Note: the PDK is modified. The flow below ran on ASAP7 with modified .lib files, in which the cells' delays, pin capacitances and power were randomly rescaled. The results are therefore not those of the original ASAP7. The other PDK files (.lef, .gds, wire RC) are unchanged.

## config.mk

```make
export PLATFORM = asap7
export DESIGN_NAME = data_mem_ctrl
export DESIGN_NICKNAME = d
export VERILOG_FILES = /design/src/rtl/data_mem_ctrl.sv
export SDC_FILE = /design/constraint.sdc
export NUM_CORES = 2
export LEC_CHECK = 0
export ABC_CLOCK_PERIOD_IN_PS = 340
export BC_NLDM_LIB_FILES = /design/modified/asap7sc7p5t_AO_RVT_FF_nldm_211120.lib /design/modified/asap7sc7p5t_INVBUF_RVT_FF_nldm_220122.lib /design/modified/asap7sc7p5t_OA_RVT_FF_nldm_211120.lib /design/modified/asap7sc7p5t_SIMPLE_RVT_FF_nldm_211120.lib /design/modified/asap7sc7p5t_SEQ_RVT_FF_nldm_220123.lib
export BUFFER_PORTS_ARGS = -buffer_cell BUFx2_ASAP7_75t_R
export CORE_MARGIN = 1
export CORE_UTILIZATION = 40
export CORNER = BC
export CTS_CLUSTER_DIAMETER = 20
export DETAILED_ROUTE_END_ITERATION = 10
export HOLD_SLACK_MARGIN = 6.0
export REMOVE_ABC_BUFFERS = 1
export SETUP_SLACK_MARGIN = 50.0
export SYNTH_ARGS = -nofsm -noshare
export SYNTH_HDL_FRONTEND = slang
export SYNTH_SLANG_ARGS = --single-unit
```

## constraint.sdc

```tcl
# times in ps, capacitances in fF
create_clock -name clk -period 340 [get_ports clk]
set_input_delay 51 -clock clk [delete_from_list [all_inputs] [get_ports clk]]
set_output_delay 51 -clock clk [all_outputs]
set_load 1 [all_outputs]
```

## src/rtl/data_mem_ctrl.sv

```systemverilog
// data_mem_ctrl
//   Multi-cycle data memory controller for the MEM stage of the pipeline.
//   It accepts one load or store from EX/MEM, stalls the pipeline while the
//   access is in flight, then pulses done for one cycle. The storage is an
//   array of 2^AW 16-bit words, indexed by the halfword address addr[AW:1].
//
// Ports
//   clk    in   1   rising-edge clock
//   rst    in   1   asynchronous active-high reset
//   addr   in  16   byte address (ALUOut_EM)
//   wdata  in  16   store data (R2Data_EM)
//   rd_en  in   1   load request (memReadEnable_EM)
//   wr_en  in   1   store request (memWriteEnable_EM)
//   halt   in   1   halt marker (halt_EM)
//   rdata  out 16   last load result, held until the next load completes
//   done   out  1   one-cycle completion pulse
//   stall  out  1   freezes EX/MEM and upstream stages while high
//   err    out  1   illegal request flag (misaligned or both enables set)
module data_mem_ctrl #(
  parameter int LATENCY = 4,
  parameter int AW      = 8
) (
  input  logic        clk,
  input  logic        rst,
  input  logic [15:0] addr,
  input  logic [15:0] wdata,
  input  logic        rd_en,
  input  logic        wr_en,
  input  logic        halt,
  output logic [15:0] rdata,
  output logic        done,
  output logic        stall,
  output logic        err
);

  typedef enum logic [1:0] {
    IDLE,
    BUSY,
    DONE,
    HALTED
  } state_t;

  state_t        state_q, state_d;
  logic [3:0]    cnt_q, cnt_d;
  logic [AW-1:0] idx_q, idx_d;
  logic [15:0]   wbuf_q, wbuf_d;
  logic          is_store_q, is_store_d;
  logic [15:0]   rdata_q, rdata_d;

  logic [15:0]   mem [0:(1<<AW)-1];

  logic          req;
  logic          req_valid;
  logic          access_now;
  logic          mem_we;
  logic          unused_addr;

  // Address bits above AW are ignored on purpose, so addresses alias.
  assign unused_addr = ^addr;

  assign req        = rd_en | wr_en;
  assign req_valid  = req && !addr[0] && (rd_en ^ wr_en);
  assign access_now = (state_q == BUSY) && (cnt_q == 4'd0);
  // Gating with rst keeps an aborted store from landing in the array.
  assign mem_we     = access_now && is_store_q && !rst;

  assign rdata = rdata_q;

  // Next-state and output decode. In IDLE any request, valid or not, takes
  // priority over halt; an invalid one just raises err and stays put.
  always_comb begin
    state_d    = state_q;
    cnt_d      = cnt_q;
    idx_d      = idx_q;
    wbuf_d     = wbuf_q;
    is_store_d = is_store_q;
    rdata_d    = rdata_q;
    stall      = 1'b0;
    done       = 1'b0;
    err        = 1'b0;

    case (state_q)
      IDLE: begin
        if (req) begin
          if (req_valid) begin
            stall      = 1'b1;
            idx_d      = addr[AW:1];
            wbuf_d     = wdata;
            is_store_d = wr_en;
            cnt_d      = 4'(LATENCY - 1);
            state_d    = BUSY;
          end else begin
            err = 1'b1;
          end
        end else if (halt) begin
          state_d = HALTED;
        end
      end

      // cnt counts down from LATENCY-1, so BUSY lasts LATENCY cycles and the
      // array is touched on the edge where cnt has reached zero.
      BUSY: begin
        stall = 1'b1;
        if (cnt_q != 4'd0) begin
          cnt_d = cnt_q - 4'd1;
        end else begin
          if (!is_store_q) begin
            rdata_d = mem[idx_q];
          end
          state_d = DONE;
        end
      end

      DONE: begin
        done    = 1'b1;
        state_d = IDLE;
      end

      HALTED: begin
        state_d = HALTED;
      end

      default: begin
        state_d = IDLE;
      end
    endcase
  end

  always_ff @(posedge clk or posedge rst) begin
    if (rst) begin
      state_q    <= IDLE;
      cnt_q      <= 4'd0;
      idx_q      <= '0;
      wbuf_q     <= 16'h0000;
      is_store_q <= 1'b0;
      rdata_q    <= 16'h0000;
    end else begin
      state_q    <= state_d;
      cnt_q      <= cnt_d;
      idx_q      <= idx_d;
      wbuf_q     <= wbuf_d;
      is_store_q <= is_store_d;
      rdata_q    <= rdata_d;
    end
  end

  // The array itself has no reset; contents survive rst.
  always_ff @(posedge clk) begin
    if (mem_we) begin
      mem[idx_q] <= wbuf_q;
    end
  end

endmodule

```

## asap7_excerpts/config.mk

```make
# Some lines of asap7/config.mk
# The design's config.mk overrides what is set with ?=.
export DONT_USE_CELLS          = *x1p*_ASAP7* *xp*_ASAP7*
export DONT_USE_CELLS          += SDF* ICG*
export PLACE_DENSITY ?= 0.60
export MIN_ROUTING_LAYER       ?= M2
export MIN_CLK_ROUTING_LAYER   ?= M4
export MAX_ROUTING_LAYER       ?= M7
```

## asap7_excerpts/tech.lef

```lef
# Some lines of asap7/lef/asap7_tech_1x_201209.lef
LAYER M1
  TYPE ROUTING ;
  DIRECTION VERTICAL ;
  PITCH 0.036 ;
  WIDTH 0.018 ;
END M1
LAYER M2
  TYPE ROUTING ;
  DIRECTION HORIZONTAL ;
  WIDTH 0.018 ;
  PITCH 0.045 0.036 ;
END M2
LAYER M3
  TYPE ROUTING ;
  DIRECTION VERTICAL ;
  PITCH 0.036 ;
  WIDTH 0.018 ;
END M3
LAYER M4
  TYPE ROUTING ;
  DIRECTION HORIZONTAL ;
  PITCH 0.048 ;
  WIDTH 0.024 ;
END M4
LAYER M5
  TYPE ROUTING ;
  DIRECTION VERTICAL ;
  PITCH 0.048 ;
  WIDTH 0.024 ;
END M5
LAYER M6
  TYPE ROUTING ;
  DIRECTION HORIZONTAL ;
  PITCH 0.064 ;
  WIDTH 0.032 ;
END M6
LAYER M7
  TYPE ROUTING ;
  DIRECTION VERTICAL ;
  PITCH 0.064 ;
  WIDTH 0.032 ;
  TYPE ROUTING ;
  DIRECTION VERTICAL ;
END M7
# Some lines of asap7/lef/asap7sc7p5t_28_R_1x_220121a.lef
SITE asap7sc7p5t
  CLASS CORE ;
  SIZE 0.054 BY 0.270 ;
END asap7sc7p5t
```

## asap7_excerpts/setRC.tcl

```tcl
# Some lines of asap7/setRC.tcl
# Resistance in kohm and capacitance in fF, per um of wire. Final timing uses extracted values instead.
set_layer_rc -layer M2 -resistance 4.62311E-02 -capacitance 1.84542E-01
set_layer_rc -layer M3 -resistance 3.63251E-02 -capacitance 1.53955E-01
set_layer_rc -layer M4 -resistance 2.03083E-02 -capacitance 1.89434E-01
set_layer_rc -layer M5 -resistance 1.93005E-02 -capacitance 1.71593E-01
set_layer_rc -layer M6 -resistance 1.18619E-02 -capacitance 1.76146E-01
set_layer_rc -layer M7 -resistance 1.25311E-02 -capacitance 1.47030E-01
set_wire_rc -signal -resistance 3.23151E-02 -capacitance 1.73323E-01
set_wire_rc -clock -resistance 5.13971E-02 -capacitance 1.44549E-01
```

## asap7_excerpts/modified/cells.lib

```liberty
/* modified .lib (not the original values) */
/* Excerpt of the modified library that the flow read. Cells: for some kinds of gate, the type with
   the most total area after synthesis. It also covers part of the worst setup path after synthesis.
   Some of that path's arcs have their delay table, with only the index points near the path's slews
   and loads. The other tables are samples, cut to their first index points. Units and nominal
   conditions, the same in each file, are given once. Other cells, attributes and tables are
   omitted. */
/* /design/modified/asap7sc7p5t_AO_RVT_FF_nldm_211120.lib (modified) */
library (asap7sc7p5t_AO_RVT_FF_nldm_211120) {
  delay_model : table_lookup;
  capacitive_load_unit (1,ff);
  leakage_power_unit : "1pW";
  time_unit : "1ps";
  voltage_unit : "1V";
  input_threshold_pct_fall : 50;
  input_threshold_pct_rise : 50;
  nom_voltage : 0.77;
  output_threshold_pct_fall : 50;
  output_threshold_pct_rise : 50;
  slew_lower_threshold_pct_fall : 10;
  slew_lower_threshold_pct_rise : 10;
  slew_upper_threshold_pct_fall : 90;
  slew_upper_threshold_pct_rise : 90;
  lu_table_template (delay_template_7x7_x1) {
    variable_1 : input_net_transition;
    variable_2 : total_output_net_capacitance;
  }
  power_lut_template (power_template_7x7_x1) {
    variable_1 : input_transition_time;
    variable_2 : total_output_net_capacitance;
  }
  cell (AOI21x1_ASAP7_75t_R) {
    area : 0.11664;
    leakage_power () {
      value : 70.2896;
    }
    pin (Y) {
      direction : output;
      function : "(!A1 * !B) + (!A2 * !B)";
      max_capacitance : 23.04;
      timing () {
        related_pin : "A2";
        timing_sense : negative_unate;
        timing_type : combinational;
        cell_rise (delay_template_7x7_x1) {
          index_1 ("10, 20, 40");
          index_2 ("0.72, 1.44");
          values ( \
            "4.65099, 5.65128", \
            "5.60979, 6.7655", \
            "6.98906, 8.38916" \
          );
        }
      }
      internal_power () {
        related_pin : "B";
        when : "(!A1 * !A2)";
        rise_power (power_template_7x7_x1) {
          index_1 ("5, 10");
          index_2 ("0.36, 0.72, 1.44");
          values ( \
            "0.256592, 0.26037, 0.264296", \
            "0.252274, 0.25437, 0.258067" \
          );
        }
      }
    }
    pin (A1) {
      direction : input;
      capacitance : 1.59933;
    }
    pin (A2) {
      direction : input;
      capacitance : 1.4058;
    }
    pin (B) {
      direction : input;
      capacitance : 1.60169;
    }
  }
}
/* /design/modified/asap7sc7p5t_INVBUF_RVT_FF_nldm_220122.lib (modified) */
library (asap7sc7p5t_INVBUF_RVT_FF_nldm_211120) {
  lu_table_template (delay_template_7x7_x1) {
    variable_1 : input_net_transition;
    variable_2 : total_output_net_capacitance;
  }
  cell (BUFx12f_ASAP7_75t_R) {
    area : 0.26244;
    pin (Y) {
      direction : output;
      function : "A";
      max_capacitance : 368.64;
      timing () {
        related_pin : "A";
        timing_sense : positive_unate;
        timing_type : combinational;
        cell_rise (delay_template_7x7_x1) {
          index_1 ("10, 20, 40");
          index_2 ("11.52, 23.04, 46.08");
          values ( \
            "10.2989, 12.4831, 16.4645", \
            "12.0054, 14.1989, 18.1891", \
            "14.3454, 16.5759, 20.5952" \
          );
        }
      }
    }
    pin (A) {
      direction : input;
      capacitance : 2.62777;
    }
  }
  cell (BUFx2_ASAP7_75t_R) {
    area : 0.0729;
    leakage_power () {
      value : 104.374;
    }
    pin (Y) {
      direction : output;
      function : "A";
      max_capacitance : 92.16;
    }
    pin (A) {
      direction : input;
      capacitance : 0.582812;
    }
  }
  cell (BUFx3_ASAP7_75t_R) {
    area : 0.08748;
    pin (Y) {
      direction : output;
      function : "A";
      max_capacitance : 92.16;
      timing () {
        related_pin : "A";
        timing_sense : positive_unate;
        timing_type : combinational;
        cell_rise (delay_template_7x7_x1) {
          index_1 ("5, 10, 20");
          index_2 ("5.76, 11.52, 23.04");
          values ( \
            "10.9946, 14.6086, 21.6007", \
            "12.0118, 15.6206, 22.6137", \
            "13.8682, 17.4478, 24.4432" \
          );
        }
      }
    }
    pin (A) {
      direction : input;
      capacitance : 0.700448;
    }
  }
  cell (BUFx6f_ASAP7_75t_R) {
    area : 0.1458;
    pin (Y) {
      direction : output;
      function : "A";
      max_capacitance : 184.32;
      timing () {
        related_pin : "A";
        timing_sense : positive_unate;
        timing_type : combinational;
        cell_fall (delay_template_7x7_x1) {
          index_1 ("20, 40, 80");
          index_2 ("11.52, 23.04");
          values ( \
            "14.1406, 17.4382", \
            "17.2897, 20.6584", \
            "21.7486, 25.2352" \
          );
        }
      }
    }
    pin (A) {
      direction : input;
      capacitance : 1.34649;
    }
  }
  cell (INVx1_ASAP7_75t_R) {
    area : 0.04374;
    leakage_power () {
      value : 33.2685;
    }
    pin (Y) {
      direction : output;
      function : "!A";
      max_capacitance : 46.08;
      timing () {
        related_pin : "A";
        timing_sense : negative_unate;
        timing_type : combinational;
        cell_rise (delay_template_7x7_x1) {
          index_1 ("5, 10, 20");
          index_2 ("11.52, 23.04, 46.08");
          values ( \
            "27.561, 52.324, 101.727", \
            "28.921, 53.6126, 103.088", \
            "31.7436, 56.3776, 105.827" \
          );
        }
      }
    }
    pin (A) {
      direction : input;
      capacitance : 0.635856;
    }
  }
}
/* /design/modified/asap7sc7p5t_OA_RVT_FF_nldm_211120.lib (modified) */
library (asap7sc7p5t_OA_RVT_FF_nldm_211120) {
  lu_table_template (delay_template_7x7_x1) {
    variable_1 : input_net_transition;
    variable_2 : total_output_net_capacitance;
  }
  cell (OA211x2_ASAP7_75t_R) {
    area : 0.11664;
    leakage_power () {
      value : 95.5869;
    }
    pin (Y) {
      direction : output;
      function : "(A1 * B * C) + (A2 * B * C)";
      max_capacitance : 92.16;
      timing () {
        related_pin : "A1";
        timing_sense : positive_unate;
        timing_type : combinational;
        cell_rise (delay_template_7x7_x1) {
          index_1 ("5, 10");
          index_2 ("1.44, 2.88, 5.76");
          values ( \
            "11.809, 13.5685, 16.4746", \
            "12.675, 14.3762, 17.2962" \
          );
        }
      }
    }
    pin (A1) {
      direction : input;
      capacitance : 0.703516;
    }
    pin (A2) {
      direction : input;
      capacitance : 0.741545;
    }
    pin (B) {
      direction : input;
      capacitance : 0.568122;
    }
    pin (C) {
      direction : input;
      capacitance : 0.581439;
    }
  }
}
/* /design/modified/asap7sc7p5t_SIMPLE_RVT_FF_nldm_211120.lib (modified) */
library (asap7sc7p5t_SIMPLE_RVT_FF_nldm_250407) {
  lu_table_template (delay_template_7x7) {
    variable_1 : input_net_transition;
    variable_2 : total_output_net_capacitance;
  }
  power_lut_template (power_template_7x7) {
    variable_1 : input_transition_time;
    variable_2 : total_output_net_capacitance;
  }
  cell (AND3x1_ASAP7_75t_R) {
    area : 0.08748;
    cell_leakage_power : 101.882;
    leakage_power () {
      value : 101.882;
    }
    pin (Y) {
      direction : output;
      function : "(A * B * C)";
      max_capacitance : 46.08;
      timing () {
        related_pin : "C";
        timing_sense : positive_unate;
        timing_type : combinational;
        cell_rise (delay_template_7x7) {
          index_1 ("10, 20, 40");
          index_2 ("0.72, 1.44");
          values ( \
            "10.5044, 12.0385", \
            "11.2115, 12.7508", \
            "12.2305, 13.8128" \
          );
        }
      }
      internal_power () {
        related_pin : "C";
        rise_power (power_template_7x7) {
          index_1 ("5, 10, 20");
          index_2 ("0.72, 1.44");
          values ( \
            "0.304185, 0.312446", \
            "0.295215, 0.303387", \
            "0.286894, 0.292239" \
          );
        }
      }
    }
    pin (A) {
      direction : input;
      capacitance : 0.685988;
    }
    pin (B) {
      direction : input;
      capacitance : 0.643069;
    }
    pin (C) {
      direction : input;
      capacitance : 0.677688;
    }
  }
  cell (MAJx2_ASAP7_75t_R) {
    area : 0.13122;
    cell_leakage_power : 120.469;
    leakage_power () {
      value : 120.469;
    }
    pin (Y) {
      direction : output;
      function : "(A * B) + (A * C) + (B * C)";
      max_capacitance : 92.16;
      timing () {
        related_pin : "A";
        timing_sense : positive_unate;
        timing_type : combinational;
        cell_rise (delay_template_7x7) {
          index_1 ("5, 10, 20");
          index_2 ("1.44, 2.88");
          values ( \
            "12.7268, 14.6958", \
            "13.8329, 15.7989", \
            "16.021, 17.9811" \
          );
        }
      }
    }
    pin (A) {
      direction : input;
      capacitance : 0.877918;
    }
    pin (B) {
      direction : input;
      capacitance : 1.66343;
    }
    pin (C) {
      direction : input;
      capacitance : 1.43249;
    }
  }
  cell (NAND2x1_ASAP7_75t_R) {
    area : 0.08748;
    cell_leakage_power : 59.1485;
    leakage_power () {
      value : 59.1485;
    }
    pin (Y) {
      direction : output;
      function : "(!A) + (!B)";
      max_capacitance : 46.08;
    }
    pin (A) {
      direction : input;
      capacitance : 1.40267;
    }
    pin (B) {
      direction : input;
      capacitance : 1.40471;
    }
  }
  cell (NAND2x2_ASAP7_75t_R) {
    area : 0.1458;
    pin (Y) {
      direction : output;
      function : "(!A) + (!B)";
      max_capacitance : 92.16;
      timing () {
        related_pin : "B";
        timing_sense : negative_unate;
        timing_type : combinational;
        cell_fall (delay_template_7x7) {
          index_1 ("10, 20");
          index_2 ("5.76, 11.52, 23.04");
          values ( \
            "8.97896, 13.6895, 23.0474", \
            "11.1873, 16.1426, 25.523" \
          );
        }
      }
    }
    pin (A) {
      direction : input;
      capacitance : 2.72882;
    }
    pin (B) {
      direction : input;
      capacitance : 2.88829;
    }
  }
  cell (NOR2x1_ASAP7_75t_R) {
    area : 0.08748;
    cell_leakage_power : 42.2031;
    leakage_power () {
      value : 42.2031;
    }
    pin (Y) {
      direction : output;
      function : "(!A * !B)";
      max_capacitance : 46.08;
      timing () {
        related_pin : "A";
        timing_sense : negative_unate;
        timing_type : combinational;
        cell_rise (delay_template_7x7) {
          index_1 ("5, 10");
          index_2 ("0.72, 1.44");
          values ( \
            "5.21697, 6.66946", \
            "6.15405, 7.6529" \
          );
        }
      }
    }
    pin (A) {
      direction : input;
      capacitance : 1.11123;
    }
    pin (B) {
      direction : input;
      capacitance : 1.12627;
    }
  }
  cell (OR3x1_ASAP7_75t_R) {
    area : 0.08748;
    cell_leakage_power : 63.3418;
    leakage_power () {
      value : 63.3418;
    }
    pin (Y) {
      direction : output;
      function : "(A) + (B) + (C)";
      max_capacitance : 46.08;
      timing () {
        related_pin : "A";
        timing_sense : positive_unate;
        timing_type : combinational;
        cell_rise (delay_template_7x7) {
          index_1 ("5, 10, 20");
          index_2 ("0.72, 1.44");
          values ( \
            "6.49059, 7.84297", \
            "7.40493, 8.75901", \
            "8.65384, 10.0274" \
          );
        }
      }
    }
    pin (A) {
      direction : input;
      capacitance : 0.869414;
    }
    pin (B) {
      direction : input;
      capacitance : 0.815539;
    }
    pin (C) {
      direction : input;
      capacitance : 0.859536;
    }
  }
  cell (TIEHIx1_ASAP7_75t_R) {
    area : 0.04374;
    cell_leakage_power : 1.31457;
    leakage_power () {
      value : 1.31457;
    }
    pin (H) {
      direction : output;
      function : "1";
    }
  }
  cell (XNOR2x2_ASAP7_75t_R) {
    area : 0.16038;
    cell_leakage_power : 171.345;
    leakage_power () {
      value : 171.345;
    }
    pin (Y) {
      direction : output;
      function : "(A * B) + (!A * !B)";
      max_capacitance : 92.16;
      timing () {
        related_pin : "A";
        timing_sense : non_unate;
        timing_type : combinational;
        cell_rise (delay_template_7x7) {
          index_1 ("5, 10");
          index_2 ("1.44, 2.88");
          values ( \
            "16.7956, 18.6322", \
            "17.7315, 19.5724" \
          );
        }
      }
    }
    pin (A) {
      direction : input;
      capacitance : 1.16882;
    }
    pin (B) {
      direction : input;
      capacitance : 1.09549;
    }
  }
}
/* /design/modified/asap7sc7p5t_SEQ_RVT_FF_nldm_220123.lib (modified) */
library (asap7sc7p5t_SEQ_RVT_FF_nldm_220123) {
  lu_table_template (delay_template_7x7) {
    variable_1 : input_net_transition;
    variable_2 : total_output_net_capacitance;
  }
  power_lut_template (passive_power_template_7x1) {
    variable_1 : input_transition_time;
  }
  cell (DFFHQNx1_ASAP7_75t_R) {
    area : 0.2916;
    leakage_power () {
      value : 235.089;
    }
    pin (QN) {
      direction : output;
      function : "IQN";
      max_capacitance : 46.08;
      timing () {
        related_pin : "CLK";
        timing_sense : non_unate;
        timing_type : rising_edge;
        cell_rise (delay_template_7x7) {
          index_1 ("5, 10, 20");
          index_2 ("0.72, 1.44");
          values ( \
            "25.3162, 27.8147", \
            "26.4959, 28.9645", \
            "28.4188, 30.9188" \
          );
        }
      }
    }
    pin (CLK) {
      direction : input;
      capacitance : 0.605532;
      internal_power () {
        when : "(!D * !QN)";
        fall_power (passive_power_template_7x1) {
          index_1 ("5, 10, 20");
          values ( \
            "0.547454, 0.543034, 0.539102" \
          );
        }
      }
    }
    pin (D) {
      direction : input;
      capacitance : 0.720766;
    }
    ff (IQN,IQNN) {
      clocked_on : "CLK";
      next_state : "!D";
    }
  }
}
```

The following results are with the modified .lib, not the original.
# Word level (Yosys, flattened, before mapping)
# Memory sizes are Yosys's and may differ from the RTL's. A register that Yosys moved wholly into a read port is not among the register bits.
# Index checks and enable logic that the tools add are counted.
# op_classes
eq_ne,9
n_reduce_logical,15
bitwise_logic,4
muxes,18
n_addsub,1
# ops
op,n
$mux 4,3
$reduce_and 3->1,3
$mux 1,8
$mux 2,4
$pmux 2 s4,1
$pmux 4 s2,1
$ne 2x2->1 const B,3
$ne 3x3->1 const B,2
$logic_and 1x1->1,5
$eq 2x2->1 const B,2
$logic_not 4->1,1
$reduce_and 4->1,1
$reduce_bool 4->1,1
$sub 4x1->4 const B,1
$eq 2x1->1 const B,1
$logic_not 1->1,2
$logic_not 2->1,1
$ne 2x1->1 const B,1
$not 1->1,2
$pmux 1 s2,1
$reduce_bool 2->1,1
$or 1x1->1,1
$xor 1x1->1,1
# word_totals
wordCells,53
mem_bits_rw,4096
input_bits,37
register_bits,31
memories,1
# mem_list
memory,words,width,rd,rd_clocked_by_memory_dff,wr,line,source
mem,256,16,1,1,1,50,logic [15:0] mem [0:(1<<AW)-1];

# Logic depth before layout (Yosys ltp)
# logic_depth
depth_word,6
depth_mapped,12
ltp_nobuf,8

# Worst setup path before layout
# OpenSTA, ideal clock, no wires.
# synth_timing
path_type,input to register
from,in rst
to,mem mem[189][10]
cell_stages,9
setup_time_ps,11.2
slack_ps,63.4
t_arrival_ps,265.3
path_cell_list,INVx1 > AND3x2 > BUFx3 > AND3x1 > BUFx4f > BUFx12f > NAND2x2 > BUFx6f > AOI21x1
# synth_between
elab_chain_cells,4
# synth_lines
element,line,source
from (decl),24,"input logic rst,"
$logic_not 1->1 (no line),n/a,
$logic_and 1x1->1,65,assign mem_we = access_now && is_store_q && !rst;
$mux 1,149,if (mem_we) begin
$mux 1 (not written as such),150,mem[idx_q] <= wbuf_q;
to (decl),50,
# No other way between the ends.

# Cells and area after synthesis, for the excerpt's cell types
# synth_cell_usage
lib_cell,n,area_um2
DFFHQNx1,4096,1194.394
AOI21x1,3150,367.416
AND3x1,3234,282.910
NAND2x1,2857,249.930
OA211x2,1962,228.848
BUFx2,2003,146.019
INVx1,1994,87.218
NAND2x2,169,24.640
BUFx3,264,23.095
BUFx6f,66,9.623
OR3x1,99,8.661
NOR2x1,11,0.962
BUFx12f,3,0.787
XNOR2x2,1,0.160
MAJx2,1,0.131
TIEHIx1,1,0.044
types not in the excerpt (24),2351,267.601
all cells,22262,2892.439

# Cell delays on the worst setup path before layout
# OpenSTA, ideal clock, no wires.
# synth_launch
path_type,input to register
input_arrival_ps,51.0
# synth_path_arcs
lib_cell,pins,edges,input_slew_ps,load_fF,cell_delay_ps,t_out_ps
INVx1,A -> Y,fall -> rise,0.0,44.42,96.8,147.8
AND3x2,B -> Y,rise -> rise,216.4,4.77,28.7,176.5
BUFx3,A -> Y,rise -> rise,14.0,6.78,13.4,189.9
AND3x1,C -> Y,rise -> rise,11.4,1.10,11.4,201.3
BUFx4f,A -> Y,rise -> rise,7.0,12.91,13.8,215.1
BUFx12f,A -> Y,rise -> rise,15.2,28.83,14.4,229.5
NAND2x2,B -> Y,rise -> fall,14.1,12.30,15.3,244.8
BUFx6f,A -> Y,fall -> fall,26.0,14.06,15.8,260.6
AOI21x1,A2 -> Y,fall -> rise,10.8,0.72,4.7,265.3
# synth_capture
t_arrival_ps,265.3
required_ps,328.8
slack_ps,63.4

The following results are with the modified .lib, not the original.
==> flow_summary.ini <==
[run_status]
status = finished, final reports clean

[sta]
maxSlewHeadroom_pct = 9.19
rsz0062_at_grt = true
layout_worst_path_cycle_share_pct = 96.3
max_freq_mhz = 3060
hold_viol = 0
max_slew.worst_pin.slew_ps = 291
timing.setup.tns_ps = 0
skew_ps = 14.6
setup_viol = 0
slew_violations = 0
period_minus_slack_ps = 327

[power]
power_frac_comb_pct = 46.2
p_total_w = 0.0530
power.internal_w = 0.0268
vdd_drop_max_mv = 8.81
power.leakage_nw = 2510
p_switching_w = 0.0261
power_frac_seq_pct = 27.4
clockPowerShare_pct = 26.4
power_per_cell_area_mw_per_mm2 = 17500
swShare_pct = 49.4

[setup_path]
r2r_slack_ps = 13
worstSetupPathType = flip-flop to flip-flop
critPathCaptureType = flip-flop
worstReg2RegEnd = rdata[10]$_DFFE_PP0P_
worst_ep_arrival_time_ps = 392
start_kind = flip-flop
r2r_cells = 11
regToRegStartpoint = idx_q[1]$_DFFE_PP0P_
crit_fanout = 89
cp_data_required_time_ps = 405

[placed_design]
port-buffer-count = 48
gp_congestion = 0.588
placed_cells = 22047
dp_hpwl_mm = 53.2

[route]
wl_per_cell_um = 3.60
first_pass_iters = 5
drc = 0
dr_total_vias = 211756
ant_nets = 0
drtIter0Drc = 5726
vias_per_cell = 9.19
drt_wl_total_mm = 83.0

[clocking]
cts_made_buffers = 224
cts_tree = built
cts.sinks = 4143
cts_root_buffer = BUFx16f
path_clk_slew_ps = 16
h-tree-depth = 4
insertion_delay_ps = 84
clockBufferDepth = 4

[logic_synthesis]
ys_ff_latch = 4143
synth.area.top_cells = DFFHQNx1 41%, AOI21x1 13%, AND3x1 9.8%
avgSynthCellArea_sq_um = 0.130
synth_top_cell_area_share_pct = 41.3
syn_inst = 22262
synth_cell_types = 40
ys_warn_count = 1
seq_area_frac_synth_pct = 41.9
syn-cell-area_sq_mm = 0.00289
synth.largest_area_cell = DFFHQNx1

[floorplan]
dieWidth_um = 87.0
start_util_pct = 40.1
fp.coreArea_sq_mm = 0.00721
die-area_sq_mm = 0.00758
rows = 314
die-height_um = 87.0
ios = 56

[min_path]
whs_path_depth = 1
hold_path_end = mem[91][4]$_DFFE_PP_
hp-class = flip-flop to flip-flop
hold_start = mem[91][4]$_DFFE_PP_

[layout]
diodes = 0
regArea_sq_mm = 0.00121
fillers = 34331
multi_input_area_sq_mm = 0.00141
syn2layout_area_growth_pct = 4.41
drive_above_1_share_pct = 26.5
final_cells = 23036
nNetsFinal = 21787

[global_route]
grt-ovfl-total = 0
grt_max_degree = 130
grt_pass1_wl_mm = 115
grt_pass1_vias = 174344
grtUsageTotal_pct = 12.4

[run]
drv_cap = 0
## placed cells by master (no fill, tap or decap), drive strengths merged
cell,n
AND5,5
TIEHI,47
OA21,1005
AO21,507
NAND2,3026
BUF,1896
AO22,14
AND2,40
AO33,49
OAI21,1
DFFHQN,4096
AND4,78
AOI21,3150
OR5,1
OA33,416
OR4,71
OA211,1962
AOI22,8
NAND3,1
XNOR2,1
DFFASRHQN,47
NOR2,11
OR2,24
AO32,2
CKINVDC,7
INV,2132
AND3,3236
MAJ,1
AOI211,1
OR3,99
## flip-flops by register name, indices dropped and copies added (netlist names)
name	cells
mem	4096
wbuf_q	16
is_store_q	1
rdata	16
state_q	2
cnt_q	4
idx_q	8
## what timing repair did
action | in CTS | in global routing
setup buffers | 23 | 338
cloned | 1 | 18
gates resized for setup | 10 | 126
setup endpoints to repair | 43 | 1064
hold endpoints to repair | 74 | 0
pin swaps | 5 | 100
hold buffers | 198 | 0
## Yosys cell counts, drive strengths merged
cell type and count:
DFFHQN 4096, AND3 3235, AOI21 3150, NAND2 3026, BUF 2415, INV 1996, OA211 1962, OA21 1005
AO21 507, OA33 416, OR3 99, AND4 78, OR4 71, AO33 49, DFFASRHQN 47, AND2 40
OR2 23, AO22 14, NOR2 11, AOI22 8, AND5 5, AO32 2, AOI211 1, MAJ 1
NAND3 1, OAI21 1, OR5 1, TIEHI 1, XNOR2 1
## per-stage QoR
| step | util [%] | hold slack [ps] | setup WS [ps] | instance area [sq um] |
|---|---|---|---|---|
| after floorplan | - | 24.8 | -20554 | 2710 |
| after global placement | 39.5 | 25.1 | 33.4 | 2850 |
| after detailed placement | 39.5 | 25.3 | 38.4 | 2850 |
| after CTS | 41.3 | 6.43 | 44.3 | 2980 |
| after global routing | 41.9 | 23.8 | 30.4 | 3020 |
| final | 41.9 | 25.3 | 12.7 | 3020 |
## per-layer routing
layer,global-route usage [%],routed length (um),vias to the layer above
M2,30.5,31400,121589
M4,3.09,9770,796
M1,-,-,75639
M5,1.53,1570,14
M6,0,20,0
M3,25.2,40200,13718
M7,0,0,-
## final cells by class
type	count	area share, %
Multi-Input combinational cell	13709	46.7
Tap cell	1102	1.06
Timing Repair Buffer	1628	5.35
Tie cell	47	0.0681
Inverter	1996	2.90
Timing Repair inverter	1	0.00290
Clock inverter	142	0.419
Clock buffer	268	3.34
Sequential cell	4143	40.1
## worst max-delay path: stages (launching register included)
cell and delay (ps):
DFFASRHQNx1 38, BUFx3 12, BUFx10 11, BUFx6f 18, BUFx6f 20, NAND2x1 31
OA211x2 15, OA33x2 14, AO21x1 13, AND4x1 19, AO22x1 11, OA21x2 9
## power by group through the flow
stage,clock network [W],registers (W),logic [W]
global placement,0,0.0150,0.0235
finish,0.0140,0.0145,0.0245
global route,0.0145,0.0145,0.0250
CTS,0.0140,0.0145,0.0237
detailed placement,0,0.0150,0.0235
floorplan,0,0.0165,0.00586
## worst max path at each step
stage	from	to	slack (ps)	cells past startpoint
floorplan	idx_q[1]$_DFFE_PP0P_	mem[194][5]$_DFFE_PP_	-20554	4
global placement	idx_q[2]$_DFFE_PP0P_	rdata[12]$_DFFE_PP0P_	33	10
detailed placement	idx_q[2]$_DFFE_PP0P_	rdata[12]$_DFFE_PP0P_	38	10
CTS	state_q[0]$_DFFE_PP0P_	stall	44	4
global route	idx_q[1]$_DFFE_PP0P_	rdata[5]$_DFFE_PP0P_	30	11
finish	idx_q[1]$_DFFE_PP0P_	rdata[10]$_DFFE_PP0P_	13	11
## cell families after synthesis
group                    count (synthesis)  share of synthesized area (%)
AO/OA/AOI/OAI                         7115                           28.2
AND/OR/NAND/NOR                       6590                           20.4
buffers and inverters                 4411                           9.56
flip-flops                            4143                           41.9
XOR/XNOR                                 1                        0.00554
adder cells (fa/ha/maj)                  1                        0.00454
other                                    1                        0.00151
(Power assumes the default switching activity.)
